Note: the PDK is modified. The flow below ran on IHP SG13G2 with a modified .lib file, in which the cells' delays, pin capacitances and power were randomly rescaled. The results are therefore not those of the original IHP SG13G2. The other PDK files (.lef, .gds, wire RC) are unchanged.

File: src/rtl/io_bus_pkg.sv
// Shared types and the default I/O map for the bus controller.
// Channel 0 sits in the least-significant bits of the packed defaults.
package io_bus_pkg;

  localparam int unsigned NUM_CS_MAX = 16;
  localparam int unsigned CPU_AW     = 20;
  localparam int unsigned DW         = 8;
  localparam int unsigned IO_AW_DEF  = 16;
  localparam int unsigned WS_W_DEF   = 4;
  localparam int unsigned NUM_CS_DEF = 6;

  typedef enum logic [1:0] {
    ST_IDLE   = 2'd0,
    ST_ACCESS = 2'd1,
    ST_HOLD   = 2'd2
  } io_state_t;

  localparam logic [IO_AW_DEF-1:0] IO_BASE_0 = 16'h0000;
  localparam logic [IO_AW_DEF-1:0] IO_BASE_1 = 16'h0020;
  localparam logic [IO_AW_DEF-1:0] IO_BASE_2 = 16'h0040;
  localparam logic [IO_AW_DEF-1:0] IO_BASE_3 = 16'h0060;
  localparam logic [IO_AW_DEF-1:0] IO_BASE_4 = 16'h0080;
  localparam logic [IO_AW_DEF-1:0] IO_BASE_5 = 16'h03F8;

  localparam logic [IO_AW_DEF-1:0] IO_MASK_0 = 16'hFFF0;
  localparam logic [IO_AW_DEF-1:0] IO_MASK_1 = 16'hFFFE;
  localparam logic [IO_AW_DEF-1:0] IO_MASK_2 = 16'hFFFC;
  localparam logic [IO_AW_DEF-1:0] IO_MASK_3 = 16'hFFFC;
  localparam logic [IO_AW_DEF-1:0] IO_MASK_4 = 16'hFFF0;
  localparam logic [IO_AW_DEF-1:0] IO_MASK_5 = 16'hFFF8;

  localparam logic [WS_W_DEF-1:0] IO_WAIT_0 = 4'd1;
  localparam logic [WS_W_DEF-1:0] IO_WAIT_1 = 4'd0;
  localparam logic [WS_W_DEF-1:0] IO_WAIT_2 = 4'd1;
  localparam logic [WS_W_DEF-1:0] IO_WAIT_3 = 4'd0;
  localparam logic [WS_W_DEF-1:0] IO_WAIT_4 = 4'd0;
  localparam logic [WS_W_DEF-1:0] IO_WAIT_5 = 4'd2;

  localparam logic [NUM_CS_DEF*IO_AW_DEF-1:0] IO_BASE_DEF =
    {IO_BASE_5, IO_BASE_4, IO_BASE_3, IO_BASE_2, IO_BASE_1, IO_BASE_0};
  localparam logic [NUM_CS_DEF*IO_AW_DEF-1:0] IO_MASK_DEF =
    {IO_MASK_5, IO_MASK_4, IO_MASK_3, IO_MASK_2, IO_MASK_1, IO_MASK_0};
  localparam logic [NUM_CS_DEF*WS_W_DEF-1:0] IO_WAIT_DEF =
    {IO_WAIT_5, IO_WAIT_4, IO_WAIT_3, IO_WAIT_2, IO_WAIT_1, IO_WAIT_0};

endpackage

File: src/rtl/io_bus_ctrl_if.sv
// CPU-side and peripheral-side signals of the I/O bus controller.
// master: CPU plus peripherals; slave: the controller itself.
interface io_bus_ctrl_if
  import io_bus_pkg::*;
#(
  parameter int unsigned NUM_CS = 6,
  parameter int unsigned LA_W   = 3
);

  logic                   cpu_iom;
  logic                   cpu_rd_n;
  logic                   cpu_wr_n;
  logic                   cpu_inta_n;
  logic [CPU_AW-1:0]      cpu_addr;
  logic [DW-1:0]          cpu_dout;
  logic [DW-1:0]          cpu_din;
  logic                   cpu_ready;
  logic [NUM_CS-1:0]      cs_n;
  logic                   iorc_n;
  logic                   iowc_n;
  logic [LA_W-1:0]        per_addr;
  logic [DW-1:0]          per_din;
  logic [NUM_CS*DW-1:0]   per_dout;
  logic                   per_inta_n;
  logic                   bus_err;

  modport master (
    output cpu_iom, cpu_rd_n, cpu_wr_n, cpu_inta_n, cpu_addr, cpu_dout, per_dout,
    input  cpu_din, cpu_ready, cs_n, iorc_n, iowc_n, per_addr, per_din,
           per_inta_n, bus_err
  );

  modport slave (
    input  cpu_iom, cpu_rd_n, cpu_wr_n, cpu_inta_n, cpu_addr, cpu_dout, per_dout,
    output cpu_din, cpu_ready, cs_n, iorc_n, iowc_n, per_addr, per_din,
           per_inta_n, bus_err
  );

endinterface

File: src/rtl/io_addr_dec.sv
// Priority base/mask matcher: the lowest-index matching channel wins.
module io_addr_dec #(
  parameter int unsigned NUM_CS = 6,
  parameter int unsigned IO_AW  = 16,
  parameter int unsigned CH_W   = 3,
  parameter logic [NUM_CS*IO_AW-1:0] CS_BASE = '0,
  parameter logic [NUM_CS*IO_AW-1:0] CS_MASK = '0
) (
  input  logic [IO_AW-1:0] addr_i,
  output logic             hit_o,
  output logic [CH_W-1:0]  ch_idx_o
);

  // Scan high to low so the lowest matching index is the last one written.
  always_comb begin
    hit_o    = 1'b0;
    ch_idx_o = '0;
    for (int i = int'(NUM_CS) - 1; i >= 0; i--) begin
      if ((addr_i & CS_MASK[i*IO_AW +: IO_AW]) == CS_BASE[i*IO_AW +: IO_AW]) begin
        hit_o    = 1'b1;
        ch_idx_o = CH_W'(i);
      end
    end
  end

endmodule

File: src/rtl/io_bus_ctrl.sv
// I/O cycle controller: decodes CPU I/O cycles to chip-selects, inserts
// per-channel wait states, registers read data and flags bad cycles.
module io_bus_ctrl
  import io_bus_pkg::*;
#(
  parameter int unsigned NUM_CS  = 6,
  parameter int unsigned IO_AW   = 16,
  parameter int unsigned LA_W    = 3,
  parameter int unsigned WS_W    = 4,
  parameter logic [NUM_CS*IO_AW-1:0] CS_BASE = IO_BASE_DEF,
  parameter logic [NUM_CS*IO_AW-1:0] CS_MASK = IO_MASK_DEF,
  parameter logic [NUM_CS*WS_W-1:0]  CS_WAIT = IO_WAIT_DEF,
  parameter int unsigned INTA_CH = 1
) (
  input  logic            clk,
  input  logic            rst,
  io_bus_ctrl_if.slave    bus
);

  localparam int unsigned CH_W = (NUM_CS > 1) ? $clog2(NUM_CS) : 1;

  io_state_t          state_q, state_d;
  logic [CH_W-1:0]    ch_q, ch_d;
  logic               wr_q, wr_d;
  logic               sel_q, sel_d;
  logic [WS_W-1:0]    cnt_q, cnt_d;
  logic [DW-1:0]      din_q, din_d;
  logic [LA_W-1:0]    paddr_q, paddr_d;
  logic [DW-1:0]      pdin_q, pdin_d;
  logic               err_q, err_d;
  logic [NUM_CS-1:0]  cs_n_q, cs_n_d;
  logic               iorc_n_q, iorc_n_d;
  logic               iowc_n_q, iowc_n_d;
  logic               ready_q, ready_d;

  logic               hit_c;
  logic [CH_W-1:0]    ch_idx_c;
  logic [WS_W-1:0]    wait_c;
  logic [DW-1:0]      rd_data_c;
  logic               strb_idle_c;
  logic               start_c;
  logic               unused_addr_c;

  io_addr_dec #(
    .NUM_CS  (NUM_CS),
    .IO_AW   (IO_AW),
    .CH_W    (CH_W),
    .CS_BASE (CS_BASE),
    .CS_MASK (CS_MASK)
  ) u_dec (
    .addr_i   (bus.cpu_addr[IO_AW-1:0]),
    .hit_o    (hit_c),
    .ch_idx_o (ch_idx_c)
  );

  assign unused_addr_c = ^bus.cpu_addr[CPU_AW-1:IO_AW];
  assign strb_idle_c   = bus.cpu_rd_n & bus.cpu_wr_n;
  assign start_c       = bus.cpu_iom & ~strb_idle_c;

  // Wait count of the decoded channel and read data of the latched channel.
  always_comb begin
    wait_c    = '0;
    rd_data_c = 8'hFF;
    for (int unsigned i = 0; i < NUM_CS; i++) begin
      if (ch_idx_c == CH_W'(i)) wait_c = CS_WAIT[i*WS_W +: WS_W];
      if (ch_q == CH_W'(i))     rd_data_c = bus.per_dout[i*DW +: DW];
    end
  end

  // Next state, datapath and next-output decode.
  always_comb begin
    state_d = state_q;
    ch_d    = ch_q;
    wr_d    = wr_q;
    sel_d   = sel_q;
    cnt_d   = cnt_q;
    din_d   = din_q;
    paddr_d = paddr_q;
    pdin_d  = pdin_q;
    err_d   = 1'b0;

    if (!bus.cpu_inta_n) din_d = bus.per_dout[INTA_CH*DW +: DW];

    unique case (state_q)
      ST_IDLE: begin
        if (start_c) begin
          if (hit_c && (bus.cpu_rd_n ^ bus.cpu_wr_n)) begin
            state_d = ST_ACCESS;
            ch_d    = ch_idx_c;
            wr_d    = ~bus.cpu_wr_n;
            sel_d   = 1'b1;
            cnt_d   = wait_c;
            paddr_d = bus.cpu_addr[LA_W-1:0];
            pdin_d  = bus.cpu_dout;
          end else begin
            state_d = ST_HOLD;
            sel_d   = 1'b0;
            din_d   = 8'hFF;
            err_d   = 1'b1;
          end
        end
      end
      ST_ACCESS: begin
        if (strb_idle_c) begin
          state_d = ST_IDLE;
          sel_d   = 1'b0;
          err_d   = 1'b1;
        end else if (cnt_q != '0) begin
          cnt_d = cnt_q - WS_W'(1);
        end else begin
          if (!wr_q) din_d = rd_data_c;
          state_d = ST_HOLD;
        end
      end
      ST_HOLD: begin
        if (strb_idle_c) begin
          state_d = ST_IDLE;
          sel_d   = 1'b0;
        end
      end
      default: begin
        state_d = ST_IDLE;
        sel_d   = 1'b0;
      end
    endcase

    for (int unsigned i = 0; i < NUM_CS; i++) begin
      cs_n_d[i] = ~(sel_d && (ch_d == CH_W'(i)));
    end
    iorc_n_d = ~(sel_d & ~wr_d);
    iowc_n_d = ~(sel_d & wr_d);
    ready_d  = ~((state_d == ST_ACCESS) && (cnt_d != '0));
  end

  always_ff @(posedge clk) begin
    if (rst) begin
      state_q  <= ST_IDLE;
      ch_q     <= '0;
      wr_q     <= 1'b0;
      sel_q    <= 1'b0;
      cnt_q    <= '0;
      din_q    <= 8'hFF;
      paddr_q  <= '0;
      pdin_q   <= '0;
      err_q    <= 1'b0;
      cs_n_q   <= '1;
      iorc_n_q <= 1'b1;
      iowc_n_q <= 1'b1;
      ready_q  <= 1'b1;
    end else begin
      state_q  <= state_d;
      ch_q     <= ch_d;
      wr_q     <= wr_d;
      sel_q    <= sel_d;
      cnt_q    <= cnt_d;
      din_q    <= din_d;
      paddr_q  <= paddr_d;
      pdin_q   <= pdin_d;
      err_q    <= err_d;
      cs_n_q   <= cs_n_d;
      iorc_n_q <= iorc_n_d;
      iowc_n_q <= iowc_n_d;
      ready_q  <= ready_d;
    end
  end

  assign bus.cpu_din    = din_q;
  assign bus.cpu_ready  = ready_q;
  assign bus.cs_n       = cs_n_q;
  assign bus.iorc_n     = iorc_n_q;
  assign bus.iowc_n     = iowc_n_q;
  assign bus.per_addr   = paddr_q;
  assign bus.per_din    = pdin_q;
  assign bus.bus_err    = err_q;
  assign bus.per_inta_n = bus.cpu_inta_n;

endmodule

File: src/flat_wrapper.sv
// flat-port wrapper written by rule: the top's interface ports become plain ports
module io_bus_ctrl_flat import io_bus_pkg::*;
#(
  parameter int unsigned NUM_CS  = 6,
  parameter int unsigned IO_AW   = 16,
  parameter int unsigned LA_W    = 3,
  parameter int unsigned WS_W    = 4,
  parameter logic [NUM_CS*IO_AW-1:0] CS_BASE = IO_BASE_DEF,
  parameter logic [NUM_CS*IO_AW-1:0] CS_MASK = IO_MASK_DEF,
  parameter logic [NUM_CS*WS_W-1:0]  CS_WAIT = IO_WAIT_DEF,
  parameter int unsigned INTA_CH = 1
)
  (clk, rst, bus_cpu_iom, bus_cpu_rd_n, bus_cpu_wr_n, bus_cpu_inta_n, bus_cpu_addr, bus_cpu_dout, bus_per_dout, bus_cpu_din, bus_cpu_ready, bus_cs_n, bus_iorc_n, bus_iowc_n, bus_per_addr, bus_per_din, bus_per_inta_n, bus_bus_err);
  io_bus_ctrl_if #(.NUM_CS(NUM_CS), .LA_W(LA_W)) bus_i ();
  input  logic clk;
  input  logic rst;
  input wire logic [$bits(bus_i.cpu_iom)-1:0] bus_cpu_iom;
  input wire logic [$bits(bus_i.cpu_rd_n)-1:0] bus_cpu_rd_n;
  input wire logic [$bits(bus_i.cpu_wr_n)-1:0] bus_cpu_wr_n;
  input wire logic [$bits(bus_i.cpu_inta_n)-1:0] bus_cpu_inta_n;
  input wire logic [$bits(bus_i.cpu_addr)-1:0] bus_cpu_addr;
  input wire logic [$bits(bus_i.cpu_dout)-1:0] bus_cpu_dout;
  input wire logic [$bits(bus_i.per_dout)-1:0] bus_per_dout;
  output wire logic [$bits(bus_i.cpu_din)-1:0] bus_cpu_din;
  output wire logic [$bits(bus_i.cpu_ready)-1:0] bus_cpu_ready;
  output wire logic [$bits(bus_i.cs_n)-1:0] bus_cs_n;
  output wire logic [$bits(bus_i.iorc_n)-1:0] bus_iorc_n;
  output wire logic [$bits(bus_i.iowc_n)-1:0] bus_iowc_n;
  output wire logic [$bits(bus_i.per_addr)-1:0] bus_per_addr;
  output wire logic [$bits(bus_i.per_din)-1:0] bus_per_din;
  output wire logic [$bits(bus_i.per_inta_n)-1:0] bus_per_inta_n;
  output wire logic [$bits(bus_i.bus_err)-1:0] bus_bus_err;
  assign bus_i.cpu_iom = bus_cpu_iom;
  assign bus_i.cpu_rd_n = bus_cpu_rd_n;
  assign bus_i.cpu_wr_n = bus_cpu_wr_n;
  assign bus_i.cpu_inta_n = bus_cpu_inta_n;
  assign bus_i.cpu_addr = bus_cpu_addr;
  assign bus_i.cpu_dout = bus_cpu_dout;
  assign bus_i.per_dout = bus_per_dout;
  assign bus_cpu_din = bus_i.cpu_din;
  assign bus_cpu_ready = bus_i.cpu_ready;
  assign bus_cs_n = bus_i.cs_n;
  assign bus_iorc_n = bus_i.iorc_n;
  assign bus_iowc_n = bus_i.iowc_n;
  assign bus_per_addr = bus_i.per_addr;
  assign bus_per_din = bus_i.per_din;
  assign bus_per_inta_n = bus_i.per_inta_n;
  assign bus_bus_err = bus_i.bus_err;
  io_bus_ctrl #(.NUM_CS(NUM_CS), .IO_AW(IO_AW), .LA_W(LA_W), .WS_W(WS_W), .CS_BASE(CS_BASE), .CS_MASK(CS_MASK), .CS_WAIT(CS_WAIT), .INTA_CH(INTA_CH)) u_core (.clk(clk), .rst(rst), .bus(bus_i));
endmodule
File: config.mk
export PLATFORM = ihp-sg13g2
export DESIGN_NAME = io_bus_ctrl_flat
export DESIGN_NICKNAME = d
export VERILOG_FILES = /design/src/rtl/io_bus_pkg.sv /design/src/rtl/io_bus_ctrl_if.sv /design/src/rtl/io_addr_dec.sv /design/src/rtl/io_bus_ctrl.sv /design/src/flat_wrapper.sv
export SDC_FILE = /design/constraint.sdc
export NUM_CORES = 1
export LEC_CHECK = 0
export BUFFER_PORTS_ARGS = -buffer_cell sg13g2_buf_2
export CAP_MARGIN = 15
export CELL_PAD_IN_SITES_DETAIL_PLACEMENT = 1
export CELL_PAD_IN_SITES_GLOBAL_PLACEMENT = 1
export CORE_UTILIZATION = 42
export CTS_BUF_LIST = sg13g2_buf_2
export DETAILED_ROUTE_END_ITERATION = 8
export LIB_FILES = /design/modified/sg13g2_stdcell_typ_1p20V_25C.lib
export PLACE_DENSITY_LB_ADDON = 0.1
export SLEW_MARGIN = 20
export SYNTH_ARGS = -nofsm -noshare
export SYNTH_HDL_FRONTEND = slang
export SYNTH_HIERARCHICAL = 1
export SYNTH_SLANG_ARGS = --single-unit
File: constraint.sdc
create_clock -name clk -period 1.75 [get_ports clk]
set_input_delay 0.175 -clock clk [delete_from_list [all_inputs] [get_ports clk]]
set_output_delay 0.175 -clock clk [all_outputs]
set_load 0.02 [all_outputs]
File: ihp-sg13g2_excerpts/config.mk
# Some lines of ihp-sg13g2/config.mk
# A value set with ?= is a default, which the design's own settings replace.
export DONT_USE_CELLS += \
sg13g2_lgcp_1 \
sg13g2_sighold \
sg13g2_slgcp_1 \
sg13g2_dfrbp_2
export IO_PLACER_V ?= Metal2
export IO_PLACER_H ?= Metal3
export MIN_ROUTING_LAYER    ?= Metal2
export MAX_ROUTING_LAYER    ?= Metal5
File: ihp-sg13g2_excerpts/tech.lef
# Some lines of ihp-sg13g2/lef/sg13g2_tech.lef
LAYER Metal1
  TYPE ROUTING ;
  DIRECTION HORIZONTAL ;
  PITCH 0.42 ;
  WIDTH 0.16 ;
END Metal1
LAYER Metal2
  TYPE ROUTING ;
  DIRECTION VERTICAL ;
  PITCH 0.48 ;
  WIDTH 0.20 ;
END Metal2
LAYER Metal3
  TYPE ROUTING ;
  DIRECTION HORIZONTAL ;
  PITCH 0.42 ;
  WIDTH 0.20 ;
END Metal3
LAYER Metal4
  TYPE ROUTING ;
  DIRECTION VERTICAL ;
  PITCH 0.48 ;
  WIDTH 0.20 ;
END Metal4
LAYER Metal5
  TYPE ROUTING ;
  DIRECTION HORIZONTAL ;
  PITCH 0.42 ;
  WIDTH 0.20 ;
END Metal5
# Some lines of ihp-sg13g2/lef/sg13g2_stdcell.lef
SITE CoreSite
  CLASS CORE ;
  SIZE 0.48 BY 3.78 ;
END CoreSite
File: ihp-sg13g2_excerpts/setRC.tcl
# Some lines of ihp-sg13g2/setRC.tcl
# Resistance in kohm and capacitance in pF, per um of wire. Final timing uses extracted values instead.
set_layer_rc -layer Metal2 -resistance 2.53519E-03 -capacitance 1.69121E-04
set_layer_rc -layer Metal3 -resistance 1.54329E-03 -capacitance 1.82832E-04
set_layer_rc -layer Metal4 -resistance 6.31424E-04 -capacitance 1.66454E-04
set_layer_rc -layer Metal5 -resistance 6.84051E-04 -capacitance 8.57431E-05
set_wire_rc -signal -resistance 2.07259E-03 -capacitance 1.73072E-04
set_wire_rc -clock -resistance 2.48603E-03 -capacitance 1.44812E-04
File: ihp-sg13g2_excerpts/modified/cells.lib
/* modified .lib (not the original values) */
/* An excerpt, not the whole library; the values are the modified ones that the flow read. It holds,
   for a selection of cell families, the type with the most total area after synthesis of the first
   run. Some cells of the worst setup path after synthesis of the first run are included. Delay
   tables are given for some arcs of that path, cut to the rows and columns near its slews and
   loads. Where several tables fit an arc's edges, the slowest sets its delay; tables that set no
   delay on this path are left out. Further tables are examples, with their first few index points
   only. Other cells, attributes and tables are omitted. */
/* /design/modified/sg13g2_stdcell_typ_1p20V_25C.lib (modified) */
library (sg13g2_stdcell_typ_1p20V_25C) {
  delay_model : table_lookup;
  capacitive_load_unit (1,pf);
  leakage_power_unit : "1pW";
  time_unit : "1ns";
  voltage_unit : "1V";
  nom_voltage : 1.2;
  power_lut_template (POWER_7x7ds1) {
    variable_1 : input_transition_time;
    variable_2 : total_output_net_capacitance;
  }
  lu_table_template (TIMING_DELAY_7x7ds1) {
    variable_1 : input_net_transition;
    variable_2 : total_output_net_capacitance;
  }
  power_lut_template (passive_POWER_7x1ds1) {
    variable_1 : input_transition_time;
  }
  cell (sg13g2_a21oi_1) {
    area : 9.072;
    cell_leakage_power : 204.914;
    pin (Y) {
      direction : "output";
      function : "!((A1*A2)+B1)";
      internal_power () {
        related_pin : "B1";
        rise_power (POWER_7x7ds1) {
          index_1 ("0.0186, 0.0966");
          index_2 ("0.001, 0.0234, 0.039");
          values ( \
            "0.00273393, 0.0032794, 0.00322908", \
            "0.00266146, 0.00297601, 0.00303457" \
          );
        }
      }
    }
    pin (A1) {
      direction : "input";
      capacitance : 0.00244128;
      rise_capacitance : 0.0024186;
      fall_capacitance : 0.00246396;
    }
    pin (A2) {
      direction : "input";
      capacitance : 0.00247009;
      rise_capacitance : 0.00250761;
      fall_capacitance : 0.00243256;
    }
    pin (B1) {
      direction : "input";
      capacitance : 0.00233141;
      rise_capacitance : 0.00238853;
      fall_capacitance : 0.00227431;
    }
  }
  cell (sg13g2_a221oi_1) {
    area : 14.5152;
    pin (Y) {
      direction : "output";
      function : "!((A1*A2)+(B1*B2)+C1)";
      timing () {
        related_pin : "B2";
        timing_sense : negative_unate;
        timing_type : combinational;
        when : "(A1 * !A2 * B1 * !C1)";
        cell_rise (TIMING_DELAY_7x7ds1) {
          index_1 ("0.0186, 0.0966, 0.174");
          index_2 ("0.001, 0.0234, 0.039");
          values ( \
            "0.0880155, 0.251658, 0.364205", \
            "0.111739, 0.276824, 0.389644", \
            "0.129141, 0.29876, 0.411717" \
          );
        }
      }
    }
    pin (A1) {
      direction : "input";
      capacitance : 0.00240291;
      rise_capacitance : 0.00238241;
      fall_capacitance : 0.0024234;
    }
    pin (A2) {
      direction : "input";
      capacitance : 0.002432;
      rise_capacitance : 0.00247112;
      fall_capacitance : 0.00239289;
    }
    pin (B1) {
      direction : "input";
      capacitance : 0.00236887;
      rise_capacitance : 0.00236213;
      fall_capacitance : 0.00237561;
    }
    pin (B2) {
      direction : "input";
      capacitance : 0.00244668;
      rise_capacitance : 0.00249905;
      fall_capacitance : 0.00239431;
    }
    pin (C1) {
      direction : "input";
      capacitance : 0.00231328;
      rise_capacitance : 0.00237603;
      fall_capacitance : 0.00225053;
    }
  }
  cell (sg13g2_and2_1) {
    area : 9.072;
    pin (X) {
      direction : "output";
      function : "(A*B)";
      timing () {
        related_pin : "A";
        timing_sense : positive_unate;
        timing_type : combinational;
        cell_rise (TIMING_DELAY_7x7ds1) {
          index_1 ("0.0186, 0.0966");
          index_2 ("0.001, 0.0234");
          values ( \
            "0.0457453, 0.0932066", \
            "0.0679562, 0.116089" \
          );
        }
      }
    }
    pin (A) {
      direction : "input";
      capacitance : 0.00241543;
      rise_capacitance : 0.00241715;
      fall_capacitance : 0.0024137;
    }
    pin (B) {
      direction : "input";
      capacitance : 0.00240931;
      rise_capacitance : 0.00246002;
      fall_capacitance : 0.0023586;
    }
  }
  cell (sg13g2_and4_1) {
    area : 14.5152;
    cell_leakage_power : 206.596;
    pin (X) {
      direction : "output";
      function : "(A*B*C*D)";
    }
    pin (A) {
      direction : "input";
      capacitance : 0.00225128;
      rise_capacitance : 0.00223858;
      fall_capacitance : 0.00226398;
    }
    pin (B) {
      direction : "input";
      capacitance : 0.002371;
      rise_capacitance : 0.00240375;
      fall_capacitance : 0.00233824;
    }
    pin (C) {
      direction : "input";
      capacitance : 0.00236663;
      rise_capacitance : 0.00240822;
      fall_capacitance : 0.00232504;
    }
    pin (D) {
      direction : "input";
      capacitance : 0.00237419;
      rise_capacitance : 0.00242475;
      fall_capacitance : 0.00232362;
    }
  }
  cell (sg13g2_buf_1) {
    area : 7.2576;
    cell_leakage_power : 168.785;
    pin (X) {
      direction : "output";
      function : "A";
      timing () {
        related_pin : "A";
        timing_sense : positive_unate;
        timing_type : combinational;
        cell_fall (TIMING_DELAY_7x7ds1) {
          index_1 ("0.0186, 0.0966, 0.174");
          index_2 ("0.001, 0.0234");
          values ( \
            "0.0421586, 0.0863128", \
            "0.068385, 0.113709", \
            "0.0843368, 0.130771" \
          );
        }
      }
    }
    pin (A) {
      direction : "input";
      capacitance : 0.0026029;
      rise_capacitance : 0.00263664;
      fall_capacitance : 0.00256916;
    }
  }
  cell (sg13g2_dfrbpq_1) {
    area : 48.9888;
    cell_leakage_power : 908.718;
    pin (Q) {
      direction : "output";
      function : "IQ";
      timing () {
        related_pin : "CLK";
        timing_sense : non_unate;
        timing_type : rising_edge;
        cell_rise (TIMING_DELAY_7x7ds1) {
          index_1 ("0.0186, 0.0966, 0.174");
          index_2 ("0.001, 0.0234");
          values ( \
            "0.14537, 0.206047", \
            "0.180311, 0.241523", \
            "0.204183, 0.265283" \
          );
        }
      }
    }
    pin (CLK) {
      direction : "input";
      capacitance : 0.00265889;
      rise_capacitance : 0.00285058;
      fall_capacitance : 0.00243526;
      internal_power () {
        rise_power (passive_POWER_7x1ds1) {
          index_1 ("0.0186, 0.0966");
          values ( \
            "0.0108259, 0.0104473" \
          );
        }
      }
    }
    pin (D) {
      direction : "input";
      capacitance : 0.00136284;
      rise_capacitance : 0.00135315;
      fall_capacitance : 0.00137253;
    }
    pin (RESET_B) {
      direction : "input";
      capacitance : 0.00488319;
      rise_capacitance : 0.00489273;
      fall_capacitance : 0.00487524;
    }
    ff (IQ,IQN) {
      clear : "RESET_B'";
      clocked_on : "CLK";
      next_state : "D";
    }
  }
  cell (sg13g2_inv_1) {
    area : 5.4432;
    cell_leakage_power : 95.7649;
    pin (Y) {
      direction : "output";
      function : "!(A)";
      timing () {
        related_pin : "A";
        timing_sense : negative_unate;
        timing_type : combinational;
        cell_rise (TIMING_DELAY_7x7ds1) {
          index_1 ("0.0186, 0.0966");
          index_2 ("0.001, 0.0234");
          values ( \
            "0.0197421, 0.081501", \
            "0.0382401, 0.122284" \
          );
        }
      }
    }
    pin (A) {
      direction : "input";
      capacitance : 0.0026954;
      rise_capacitance : 0.00274405;
      fall_capacitance : 0.00264677;
    }
  }
  cell (sg13g2_mux2_1) {
    area : 18.144;
    cell_leakage_power : 278.363;
    pin (X) {
      direction : "output";
      function : "(!S*A0)+(S*A1)";
      timing () {
        related_pin : "A0";
        timing_sense : positive_unate;
        timing_type : combinational;
        cell_rise (TIMING_DELAY_7x7ds1) {
          index_1 ("0.0186, 0.0966");
          index_2 ("0.001, 0.0234");
          values ( \
            "0.080873, 0.153164", \
            "0.117227, 0.189858" \
          );
        }
      }
      internal_power () {
        related_pin : "S";
        rise_power (POWER_7x7ds1) {
          index_1 ("0.0186, 0.0966");
          index_2 ("0.001, 0.0234");
          values ( \
            "0.00653527, 0.00680931", \
            "0.00646951, 0.00672965" \
          );
        }
      }
    }
    pin (A0) {
      direction : "input";
      capacitance : 0.00311422;
      rise_capacitance : 0.00316177;
      fall_capacitance : 0.00306665;
    }
    pin (A1) {
      direction : "input";
      capacitance : 0.00323076;
      rise_capacitance : 0.00327813;
      fall_capacitance : 0.0031834;
    }
    pin (S) {
      direction : "input";
      capacitance : 0.00565635;
      rise_capacitance : 0.00570818;
      fall_capacitance : 0.00560451;
    }
  }
  cell (sg13g2_nand2_1) {
    area : 7.2576;
    cell_leakage_power : 175.49;
    pin (Y) {
      direction : "output";
      function : "!(A*B)";
    }
    pin (A) {
      direction : "input";
      capacitance : 0.00242418;
      rise_capacitance : 0.00245922;
      fall_capacitance : 0.00238914;
    }
    pin (B) {
      direction : "input";
      capacitance : 0.00250162;
      rise_capacitance : 0.00260067;
      fall_capacitance : 0.00240257;
    }
  }
  cell (sg13g2_nand3_1) {
    area : 9.072;
    pin (Y) {
      direction : "output";
      function : "!(A*B*C)";
      timing () {
        related_pin : "C";
        timing_sense : negative_unate;
        timing_type : combinational;
        cell_fall (TIMING_DELAY_7x7ds1) {
          index_1 ("0.0186, 0.0966");
          index_2 ("0.001, 0.0234");
          values ( \
            "0.0371482, 0.125133", \
            "0.0538804, 0.145446" \
          );
        }
      }
    }
    pin (A) {
      direction : "input";
      capacitance : 0.00241901;
      rise_capacitance : 0.00244922;
      fall_capacitance : 0.00238879;
    }
    pin (B) {
      direction : "input";
      capacitance : 0.00252797;
      rise_capacitance : 0.00261652;
      fall_capacitance : 0.00243942;
    }
    pin (C) {
      direction : "input";
      capacitance : 0.0025025;
      rise_capacitance : 0.00260421;
      fall_capacitance : 0.0024008;
    }
  }
  cell (sg13g2_nor2b_1) {
    area : 9.072;
    cell_leakage_power : 199.295;
    pin (Y) {
      direction : "output";
      function : "!(A+!B_N)";
      timing () {
        related_pin : "A";
        timing_sense : negative_unate;
        timing_type : combinational;
        cell_rise (TIMING_DELAY_7x7ds1) {
          index_1 ("0.0186, 0.0966, 0.174");
          index_2 ("0.001, 0.0234");
          values ( \
            "0.02084, 0.0991719", \
            "0.0343699, 0.119982", \
            "0.0416636, 0.139713" \
          );
        }
      }
    }
    pin (A) {
      direction : "input";
      capacitance : 0.00295271;
      rise_capacitance : 0.00302735;
      fall_capacitance : 0.00287808;
    }
    pin (B_N) {
      direction : "input";
      capacitance : 0.00228859;
      rise_capacitance : 0.00231909;
      fall_capacitance : 0.0022581;
    }
  }
  cell (sg13g2_o21ai_1) {
    area : 9.072;
    cell_leakage_power : 273.542;
    pin (Y) {
      direction : "output";
      function : "!((A1+A2)*B1)";
      timing () {
        related_pin : "B1";
        timing_sense : negative_unate;
        timing_type : combinational;
        when : "(!A1 * A2)";
        cell_fall (TIMING_DELAY_7x7ds1) {
          index_1 ("0.0966, 0.174");
          index_2 ("0.001, 0.0234");
          values ( \
            "0.0451605, 0.145116", \
            "0.0548737, 0.174819" \
          );
        }
      }
    }
    pin (A1) {
      direction : "input";
      capacitance : 0.00407958;
      rise_capacitance : 0.00419166;
      fall_capacitance : 0.00396749;
    }
    pin (A2) {
      direction : "input";
      capacitance : 0.00404213;
      rise_capacitance : 0.00426832;
      fall_capacitance : 0.00381593;
    }
    pin (B1) {
      direction : "input";
      capacitance : 0.00388365;
      rise_capacitance : 0.00399254;
      fall_capacitance : 0.00377476;
    }
  }
  cell (sg13g2_or3_1) {
    area : 12.7008;
    cell_leakage_power : 154.842;
    pin (X) {
      direction : "output";
      function : "(A+B+C)";
      timing () {
        related_pin : "A";
        timing_sense : positive_unate;
        timing_type : combinational;
        cell_fall (TIMING_DELAY_7x7ds1) {
          index_1 ("0.0186, 0.0966, 0.174");
          index_2 ("0.001, 0.0234");
          values ( \
            "0.132965, 0.207909", \
            "0.159973, 0.235072", \
            "0.178827, 0.255109" \
          );
        }
      }
      timing () {
        related_pin : "C";
        timing_sense : positive_unate;
        timing_type : combinational;
        cell_fall (TIMING_DELAY_7x7ds1) {
          index_1 ("0.0186, 0.0966");
          index_2 ("0.001, 0.0234");
          values ( \
            "0.11264, 0.18736", \
            "0.141305, 0.216676" \
          );
        }
      }
    }
    pin (A) {
      direction : "input";
      capacitance : 0.0028796;
      rise_capacitance : 0.00289134;
      fall_capacitance : 0.00286786;
    }
    pin (B) {
      direction : "input";
      capacitance : 0.00280567;
      rise_capacitance : 0.00284646;
      fall_capacitance : 0.00276488;
    }
    pin (C) {
      direction : "input";
      capacitance : 0.00266742;
      rise_capacitance : 0.00277432;
      fall_capacitance : 0.00256053;
    }
  }
  cell (sg13g2_tiehi) {
    area : 7.2576;
    cell_leakage_power : 110.326;
    pin (L_HI) {
      direction : "output";
      function : "1";
    }
  }
  cell (sg13g2_xor2_1) {
    area : 14.5152;
    cell_leakage_power : 334.519;
    pin (X) {
      direction : "output";
      function : "(A^B)";
      timing () {
        related_pin : "A";
        timing_sense : non_unate;
        timing_type : combinational;
        cell_rise (TIMING_DELAY_7x7ds1) {
          index_1 ("0.0186, 0.0966, 0.174");
          index_2 ("0.001, 0.0234");
          values ( \
            "0.0516791, 0.167787", \
            "0.0768588, 0.196915", \
            "0.092268, 0.221434" \
          );
        }
      }
    }
    pin (A) {
      direction : "input";
      capacitance : 0.00563036;
      rise_capacitance : 0.00569738;
      fall_capacitance : 0.00556334;
    }
    pin (B) {
      direction : "input";
      capacitance : 0.0050329;
      rise_capacitance : 0.00511243;
      fall_capacitance : 0.00495336;
    }
  }
}
# results with the modified .lib
## Use of the excerpt's cells after synthesis of the first run

Instances and area:

| cell type | count | total area (sq um) |
|---|---|---|
| dfrbpq_1 | 40 | 1959.6 |
| mux2_1 | 18 | 326.6 |
| a21oi_1 | 34 | 308.4 |
| nand2_1 | 39 | 283.0 |
| nor2b_1 | 25 | 226.8 |
| o21ai_1 | 14 | 127.0 |
| nand3_1 | 10 | 90.7 |
| buf_1 | 12 | 87.1 |
| or3_1 | 5 | 63.5 |
| and4_1 | 4 | 58.1 |
| and2_1 | 6 | 54.4 |
| a221oi_1 | 2 | 29.0 |
| inv_1 | 4 | 21.8 |
| xor2_1 | 1 | 14.5 |
| tiehi | 1 | 7.3 |
| other types (16) | 82 | 861.6 |
| all cells | 297 | 4519.4 |

## Slew, load and delay along the worst setup path after synthesis of the first run

No wires, ideal clock.

| start of the path | value |
|---|---|
| path kind | in2reg |
| input arrival | 0.1750 ns |

Arc by arc:

| cell type | arc | transitions | slew at the input (ns) | fanout | load capacitance (pF) | arc delay (ns) |
|---|---|---|---|---|---|---|
| or3_1 | A to X | fall to fall | 0.0000 | 2 | 0.0053 | 0.1410 |
| or3_1 | C to X | fall to fall | 0.0411 | 2 | 0.0048 | 0.1338 |
| and2_1 | B to X | fall to fall | 0.0399 | 1 | 0.0025 | 0.0517 |
| a21oi_1 | A1 to Y | fall to rise | 0.0148 | 3 | 0.0080 | 0.0709 |
| and2_1 | A to X | rise to rise | 0.0783 | 3 | 0.0075 | 0.0766 |
| nand3_1 | C to Y | rise to fall | 0.0312 | 1 | 0.0026 | 0.0461 |
| buf_1 | A to X | fall to fall | 0.0349 | 5 | 0.0157 | 0.0768 |
| a221oi_1 | B2 to Y | fall to rise | 0.0460 | 2 | 0.0070 | 0.1404 |
| o21ai_1 | B1 to Y | rise to fall | 0.1288 | 1 | 0.0038 | 0.0628 |
| o21ai_1 | A2 to Y | fall to rise | 0.0475 | 1 | 0.0014 | 0.0633 |

| end of the path | value |
|---|---|
| arrival time | 1.0383 ns |
| required time | 1.6338 ns |
| path slack | 0.5955 ns |

# results with the modified .lib
==> flow_summary.yaml, run 1 <==
worst_setup_path:
  r2r-start: "u_core/ch_q[1]"
  cp_max_fo: 8
  rr_endpoint: "u_core/bus.cpu_din[5]"
  r2r_slack_ns: 0.66
  required_ns: 1.84
  critPathKind: "in -> reg"
  crit_path_end_kind: "flip-flop"
  startpoint_type: "input pin"
  cp.arrival_ns: 1.36
  r2r_cells: 7
sta:
  tns_ns: 0
  layout_min_cycle_time_ns: 1.270
  slew_headroom_pct: 89.54
  skew_ns: 0.007792
  drv_fanout: 0
  setup_viol: 0
  tightest_slew_ns: 0.2623
  slew_viol_final: 0
  hold_viol: 0
  fin_hold_ws_ns: 0.09575
  finalCritPeriodShare_pct: 72.56
  fmax_mhz: 787.6
  rsz0062_at_grt: "false"
  layout_setup_ws_ns: 0.4803
layout:
  layoutNonFillerInstCount: 454
  drive_gt1_share_pct: 27.97
  num_antenna_cells: 0
  seq_area_sq_um: 1960
  fillCellCount: 763
  nNetsFinal: 538
  syn_to_final_growth_pct: 29.55
  multiInputGateArea_sq_um: 2384
grt:
  grt_pass1_vias: 2717
  grt_pass1_wl_um: 17290
  grt_max_degree: 9
  grt.total_usage_pct: 7.971
  grt_overflow_total: 0
  antenna_found_initial: 0
placement:
  pre_cts_ws_ns: 0.2774
  numPortBuffers: 107
  gp_congestion: 0.5388
  dpl.hpwl_um: 9306
  dp.cells: 445
yosys:
  yosysMostFrequentCell: "dfrbpq_1"
  synth_simple_gate_area_share_pct: 32.32
  synthMuxAreaShare_pct: 8.069
  syn_area_sq_um: 4520
  synthXorXnorAreaFrac_pct: 0.3212
  yosys-top-cells-count: "dfrbpq_1, nand2_1, a21oi_1"
  ys_seq_elements: 40
  synth_cells: 297
  avgSynthCellArea_sq_um: 15.22
  yosysTopAreaCell: "dfrbpq_1"
  synthTopCellsByArea: "dfrbpq_1, mux2_1, a21oi_1"
  synth_ff_type: "dfrbpq_1"
  yosys_warnings: 5
  seq_area_frac_synth_pct: 43.36
  synth_comb_area_leader: "simple AND/OR/NAND/NOR gates"
  yosysTopAreaCellShare_pct: 43.36
  synth.distinct_cells: 31
  synth-compound-area-share_pct: 12.04
clock_network:
  clk_latency_ns: 0.20
  clk_transition_reported_paths_ns: 0.05
  cts_tree: "built"
  cts_buffers: 9
  root_buffer: "buf_2"
  clock_sinks: 40
  cts_buffer_depth: 2
  postCtsHoldBufs: 0
  cts_resized: 0
  htree_num_levels: 3
  post-cts-setup-buffer-count: 0
floorplan:
  num_rows: 27
  die-area_sq_um: 19250
  core_sq_um: 10530
  die_width_um: 138.7
  ioPinCount: 112
  start_util_pct: 42.91
  taps: 0
  chipHeight_um: 138.7
hold_path:
  min_path_type: "in -> reg"
  min-delay-start: "rst"
  hold-path-endpoint: "u_core/state_q[1]"
  whs_path_depth: 2
pwr:
  p_leak_nw: 503.4
  worst_ir_drop_vdd_mv: 3.131
  powerDensity_nw_per_um2: 272.4
outcome:
  outcome: "finished clean"
drt:
  drc: 0
  first_pass_iters: 4
  via_per_inst: 5.359
  ant_nets: 0
  routed_wl_um: 11050
  post_drt_wl_per_cell_um: 24.33
  vias: 2433
  first_iter_violations: 132
run:
  drv_cap: 0
[layout make-up]
| cell class | instances | area share, % |
|---|---|---|
| Timing Repair Buffer | 127 | 19.09 |
| Multi-Input combinational cell | 234 | 40.72 |
| Sequential cell | 40 | 33.47 |
| Tie cell | 40 | 4.958 |
| Inverter | 4 | 0.3719 |
| Clock buffer | 9 | 1.394 |
[power breakdown]
part	switching, mW	total (mW)	internal, mW
Sequential	0.00477	1.18	1.17
Combinational	0.0734	0.140	0.0668
Clock	0.194	0.278	0.0835
Total	0.273	1.60	1.32
[routing by layer]
metal   up-vias  wire (um)  global-route usage (%)
Metal5        -          0                       0
Metal4        0        122                       0
Metal3       16       4761                   11.88
Metal2     1081       6161                   21.20
Metal1     1336          -                       -
[worst max-delay path, cell delays in order]
cell and delay (ns):
buf_2 0.05, or3_1 0.15, nor4_1 0.14, o21ai_1 0.07, a21oi_1 0.13, and2_1 0.10, nand3_1 0.12, buf_2 0.13
mux2_1 0.14, nor2_1 0.08, nand3_1 0.07
[how the worst max path moves through the flow]
| stage | startpoint | endpoint |
|---|---|---|
| 3_3_place_gp | bus_cpu_addr[9] | u_core/bus.cs_n[3] |
| 3_5_place_dp | bus_cpu_addr[9] | u_core/bus.cs_n[3] |
| 4_1_cts | bus_cpu_addr[9] | u_core/bus.cs_n[3] |
| 2_1_floorplan | bus_cpu_addr[9] | u_core/bus.cpu_ready |
| 6_report | bus_cpu_addr[9] | u_core/bus.cs_n[3] |
| 5_1_grt | bus_cpu_addr[9] | u_core/bus.cs_n[3] |
[stage by stage]
| step | power, mW | util, % | instance area [sq um] |
|---|---|---|---|
| 2_1_floorplan | 1.254 | - | 4803 |
| 3_3_place_gp | 1.327 | 54.81 | 5773 |
| 3_5_place_dp | 1.331 | 54.81 | 5773 |
| 4_1_cts | 1.610 | 55.59 | 5855 |
| 5_1_grt | 1.664 | 55.59 | 5855 |
| 6_report | 1.595 | 55.59 | 5855 |
[logic make-up after synthesis]
logic type                after synthesis
AOI/OAI and AO/OA                      57
muxes                                  19
DFF                                    40
and+or+nand+nor                       157
buffers and inverters                  22
other                                   1
xor gates and xnor gates                1
[flip-flops by register name, summed over array words and instances, names as in the netlist]
name                  count
u_core/bus.bus_err        1
u_core/bus.cpu_din        8
u_core/bus.cpu_ready      1
u_core/bus.cs_n           6
u_core/bus.iorc_n         1
u_core/bus.iowc_n         1
u_core/bus.per_addr       3
u_core/bus.per_din        8
u_core/ch_q               3
u_core/cnt_q              4
u_core/sel_q              1
u_core/state_q            2
u_core/wr_q               1
[cell usage in the layout (no fill, tap or decap), types with 4 or more instances in the layout]
cell type,instances
a21oi_1,34
a22oi_1,6
and2_1,6
and4_1,4
buf_1,19
buf_2,117
dfrbpq_1,40
inv_1,4
mux2_1,18
nand2_1,39
nand2b_1,9
nand3_1,10
nor2_1,29
nor2b_1,25
nor3_1,9
nor4_2,6
o21ai_1,14
or2_1,4
or3_1,5
tiehi,40
Power figures use the tool's default switching activity.
==> run 2: changes to the inputs <==
--- a/config.mk
+++ b/config.mk
@@ -9,7 +9,7 @@
 export CAP_MARGIN = 15
 export CELL_PAD_IN_SITES_DETAIL_PLACEMENT = 1
 export CELL_PAD_IN_SITES_GLOBAL_PLACEMENT = 1
-export CORE_UTILIZATION = 42
+export CORE_UTILIZATION = 39
 export CTS_BUF_LIST = sg13g2_buf_2
 export DETAILED_ROUTE_END_ITERATION = 8
 export LIB_FILES = /design/modified/sg13g2_stdcell_typ_1p20V_25C.lib
==> constraint.sdc (replaced) <==
create_clock -name clk -period 1.2 [get_ports clk]
set_input_delay 0.12 -clock clk [delete_from_list [all_inputs] [get_ports clk]]
set_output_delay 0.12 -clock clk [all_outputs]
set_load 0.02 [all_outputs]
# results with the modified .lib
==> flow_summary.yaml, run 2 (synthesized netlist as in run 1, its figures left out) <==
outcome:
  outcome: "finished clean"
placement:
  numPortBuffers: 107
  gp_congestion: 0.5388
  dpl.hpwl_um: 9143
  pre_cts_ws_ns: -0.04032
sta:
  slew_viol_final: 0
  skew_ns: 0.007838
  tightest_slew_ns: 0.2184
  setup_viol: 0
  finalCritPeriodShare_pct: 89.21
  layout_min_cycle_time_ns: 1.071
  rsz0062_at_grt: "false"
  slew_headroom_pct: 91.29
  hold_viol: 0
  drv_fanout: 0
  tns_ns: 0
  fmax_mhz: 934.1
  layout_setup_ws_ns: 0.1295
layout:
  drive_gt1_share_pct: 28.39
  syn_to_final_growth_pct: 33.28
  layout_commonest_cell: "buf_2"
  nNetsFinal: 556
  num_antenna_cells: 0
  layout_common_cells: "buf_2, dfrbpq_1, tiehi"
  fillCellCount: 858
drt:
  via_per_inst: 5.256
  routed_wl_um: 10830
  drc: 0
  wl_metal3_um: 4949
  first_pass_iters: 4
  post_drt_wl_per_cell_um: 22.94
  first_iter_violations: 124
  vias: 2481
  wl_metal2_um: 5805
  metal4_length_um: 75
  ant_nets: 0
worst_setup_path:
  required_ns: 1.27
  cp.arrival_ns: 1.14
  r2r_slack_ns: 0.13
  startpoint_type: "flip-flop"
  critPathKind: "reg -> reg"
  crit_path_end_kind: "flip-flop"
  endpoint: "u_core/bus.cpu_ready"
  crit_path_start: "u_core/cnt_q[2]"
  cp_max_fo: 5
  r2r_cells: 6
  r2r-start: "u_core/cnt_q[2]"
  rr_endpoint: "u_core/bus.cpu_ready"
floorplan:
  core_sq_um: 11330
  die-area_sq_um: 20350
  start_util_pct: 39.89
  die_width_um: 142.7
  num_rows: 28
  ioPinCount: 112
  taps: 0
  chipHeight_um: 142.7
clock_network:
  cts_tree: "built"
  postCtsHoldBufs: 0
  clk_transition_reported_paths_ns: 0.05
  clock_sinks: 40
  cts_resized: 0
  cts_buffers: 9
  post-cts-setup-buffer-count: 0
  clk_latency_ns: 0.20
  root_buffer: "buf_2"
  htree_num_levels: 3
  cts_buffer_depth: 2
grt:
  grt_pass1_vias: 2693
  grt_pass1_wl_um: 16520
  grt.total_usage_pct: 7.199
  antenna_found_initial: 0
  grt_max_degree: 9
  grt_overflow_total: 0
pwr:
  powerDensity_nw_per_um2: 386.0
  worst_ir_drop_vdd_mv: 3.242
  p_leak_nw: 563.3
  total_power_mw: 2.325
hold_path:
  min-delay-start: "bus_cpu_addr[2]"
  min_path_type: "in -> reg"
run:
  drv_cap: 0
==> run 2: stage by stage <==
step / hold slack (ns) / utilization [%] / cells / area [sq um]
4_1_cts: 0.04117 / 53.17 / 472 / 6024
2_1_floorplan: 0.1702 / - / 336 / 4803
3_5_place_dp: 0.2487 / 52.45 / 463 / 5942
5_1_grt: 0.01981 / 53.17 / 472 / 6024
6_report: 0.05534 / 53.17 / 472 / 6024
3_3_place_gp: 0.2424 / 52.45 / 463 / 5942
==> run 2: layout make-up <==
| cell class | count | area [sq um] | share of cell area (%) |
|---|---|---|---|
| multi-input combinational | 234 | 2384 | 39.58 |
| tie | 40 | 290.3 | 4.819 |
| sequential | 40 | 1960 | 32.53 |
| clock buffer | 9 | 81.65 | 1.355 |
| inverter | 4 | 21.77 | 0.3614 |
| timing repair buffer | 145 | 1286 | 21.36 |
==> run 2: per-layer routing <==
layer | share of wire (%) | up-vias | GRT usage, %
Metal1 | - | 1369 | -
Metal4 | 0.69 | 0 | 0
Metal3 | 46 | 21 | 11.53
Metal5 | 0 | - | 0
Metal2 | 54 | 1091 | 17.98
==> run 2: worst min path at each step <==
stage	slack, ns	endpoint	depth (start not counted)
floorplan	0.17	u_core/state_q[0]	1
global placement	0.24	u_core/bus.per_addr[1]	2
detailed placement	0.25	u_core/bus.per_addr[1]	2
CTS	0.04	u_core/wr_q	2
global route	0.02	u_core/bus.per_din[5]	3
finish	0.06	u_core/bus.per_addr[2]	3
==> run 2: critical path, stage by stage (launching register included) <==
cell      delay [ns]
dfrbpq_1        0.20
or4_2           0.26
buf_1           0.08
and3_1          0.06
a221oi_1        0.16
o21ai_1         0.07
o21ai_1         0.10
==> run 2: power by group <==
group | internal [mW] | switching (mW) | total (mW)
clock network | 0.122 | 0.278 | 0.400
logic | 0.102 | 0.107 | 0.209
registers | 1.71 | 0.00659 | 1.72
total | 1.93 | 0.392 | 2.33
==> run 3: changes to the inputs <==
--- a/config.mk
+++ b/config.mk
@@ -5,16 +5,17 @@
 export SDC_FILE = /design/constraint.sdc
 export NUM_CORES = 1
 export LEC_CHECK = 0
+export ABC_AREA = 1
 export BUFFER_PORTS_ARGS = -buffer_cell sg13g2_buf_2
 export CAP_MARGIN = 15
 export CELL_PAD_IN_SITES_DETAIL_PLACEMENT = 1
 export CELL_PAD_IN_SITES_GLOBAL_PLACEMENT = 1
-export CORE_UTILIZATION = 39
+export CORE_UTILIZATION = 38
 export CTS_BUF_LIST = sg13g2_buf_2
 export DETAILED_ROUTE_END_ITERATION = 8
 export LIB_FILES = /design/modified/sg13g2_stdcell_typ_1p20V_25C.lib
 export PLACE_DENSITY_LB_ADDON = 0.1
-export SLEW_MARGIN = 20
+export SLEW_MARGIN = 0
 export SYNTH_ARGS = -nofsm -noshare
 export SYNTH_HDL_FRONTEND = slang
 export SYNTH_HIERARCHICAL = 1
# results with the modified .lib
==> flow_summary.yaml, run 3 <==
sta:
  skew_ns: 0.007761
  layout_min_cycle_time_ns: 0.8498
  tightest_slew_ns: 0.2616
  slew_headroom_pct: 89.57
  hold_viol: 0
  tns_ns: 0
  slew_viol_final: 0
  setup_viol: 0
  drv_fanout: 0
  fmax_mhz: 1177
  finalCritPeriodShare_pct: 70.82
  rsz0062_at_grt: "false"
  fin_hold_ws_ns: 0.05565
yosys:
  ys_seq_elements: 40
  yosys_warnings: 5
  avgSynthCellArea_sq_um: 12.47
  yosys-top-cells-count: "nand2_1, nor2_1, dfrbpq_1"
  seq_area_frac_synth_pct: 40.92
  synth.distinct_cells: 25
  yosysTopAreaCellShare_pct: 40.92
  syn_area_sq_um: 4788
  synth_ff_type: "dfrbpq_1"
  synthTopCellsByArea: "dfrbpq_1, nand2_1, nor2_1"
  yosysTopAreaCell: "dfrbpq_1"
  yosysMostFrequentCell: "nand2_1"
  synth_cells: 384
drt:
  post_drt_wl_per_cell_um: 22.10
  drc: 0
  first_iter_violations: 143
  via_per_inst: 4.998
  wl_metal2_um: 6494
  first_pass_iters: 4
  ant_nets: 0
  wl_metal3_um: 5333
  metal4_length_um: 174
  routed_wl_um: 12000
  vias: 2714
layout:
  final_util_pct: 50.05
  layout_commonest_cell: "buf_2"
  drive_gt1_share_pct: 27.62
  syn_to_final_growth_pct: 28.15
  fillCellCount: 993
  nNetsFinal: 627
  layout_common_cells: "buf_2, nand2_1, nor2_1"
  layoutNonFillerInstCount: 543
  num_antenna_cells: 0
placement:
  numPortBuffers: 107
  dp.cells: 534
  gp_congestion: 0.5108
  dpl.hpwl_um: 10280
worst_setup_path:
  required_ns: 1.30
  cp_max_fo: 7
  crit_path_end_kind: "flip-flop"
  cp.arrival_ns: 0.95
  critPathKind: "reg -> reg"
  r2r_slack_ns: 0.35
  startpoint_type: "flip-flop"
floorplan:
  die_width_um: 147.3
  taps: 0
  start_util_pct: 39.06
  ioPinCount: 112
  num_rows: 29
  chipHeight_um: 147.3
  core_sq_um: 12260
  die-area_sq_um: 21680
clock_network:
  htree_num_levels: 3
  clk_latency_ns: 0.20
  cts_buffer_depth: 2
  cts_buffers: 9
  cts_resized: 0
  postCtsHoldBufs: 0
  post-cts-setup-buffer-count: 0
  clk_transition_reported_paths_ns: 0.05
  cts_tree: "built"
  clock_sinks: 40
  root_buffer: "buf_2"
run:
  drv_cap: 0
pwr:
  p_leak_nw: 642.3
  worst_ir_drop_vdd_mv: 4.485
  powerDensity_nw_per_um2: 389.0
  total_power_mw: 2.387
grt:
  grt_max_degree: 9
  grt.total_usage_pct: 7.641
  antenna_found_initial: 0
  grt_pass1_vias: 2991
  grt_pass1_wl_um: 18770
  grt_overflow_total: 0
hold_path:
  min_path_type: "in -> reg"
outcome:
  outcome: "finished clean"
run 3: final timing paths:
| path | startpoint | to | cells past startpoint |
|---|---|---|---|
| max | u_core/ch_q[0] | u_core/bus.cpu_din[3] | 9 |
| min | rst | u_core/bus.bus_err | 2 |
| max reg2reg | u_core/ch_q[0] | u_core/bus.cpu_din[3] | 9 |
| min reg2reg | u_core/bus.per_din[6] | u_core/bus.per_din[6] | 2 |
run 3: per-layer routing:
| layer | global-route usage, % | vias to the layer above | share of wire (%) |
|---|---|---|---|
| Metal5 | 0 | - | 0 |
| Metal4 | 0 | 0 | 1.4 |
| Metal3 | 11.98 | 35 | 44 |
| Metal2 | 19.46 | 1163 | 54 |
| Metal1 | - | 1516 | - |
run 3: cells by family (layout without fill, tap and decap cells):
logic type	after synthesis	in the layout	share of synthesized area (%)
buffers and inverters	47	167	6.480
AOI/OAI and AO/OA	55	55	10.65
DFF	40	40	40.92
and+or+nand+nor	241	241	41.80
other	1	40	0.1516
run 3: where the power goes:
part	switching [mW]	internal, mW
clock network	0.294	0.122
registers	0.00708	1.71
logic	0.132	0.117
run 3: cell type report:
class | count | area [sq um] | area share [%]
Multi-Input combinational cell | 296 | 2511 | 40.92
Timing Repair Buffer | 122 | 1081 | 17.62
Sequential cell | 40 | 1960 | 31.93
Tie cell | 40 | 290.3 | 4.731
Clock buffer | 9 | 81.65 | 1.331
Inverter | 36 | 212.3 | 3.459
run 3: worst max-delay path, stage by stage, from the launching register on:
cell and delay, ns:
dfrbpq_1 0.21, inv_2 0.07, nor3_1 0.21, nand2b_1 0.06
nand3_1 0.03, nand2_1 0.04, nand2_1 0.04, nand2_1 0.05
nand2_1 0.02, nand2_1 0.02
run 3: stage by stage:
step           instance area, sq um  worst slack, ns
2_1_floorplan                  5071           0.4231
3_3_place_gp                   6055           0.2168
3_5_place_dp                   6055           0.1746
4_1_cts                        6136           0.3444
5_1_grt                        6136           0.2411
6_report                       6136           0.3502
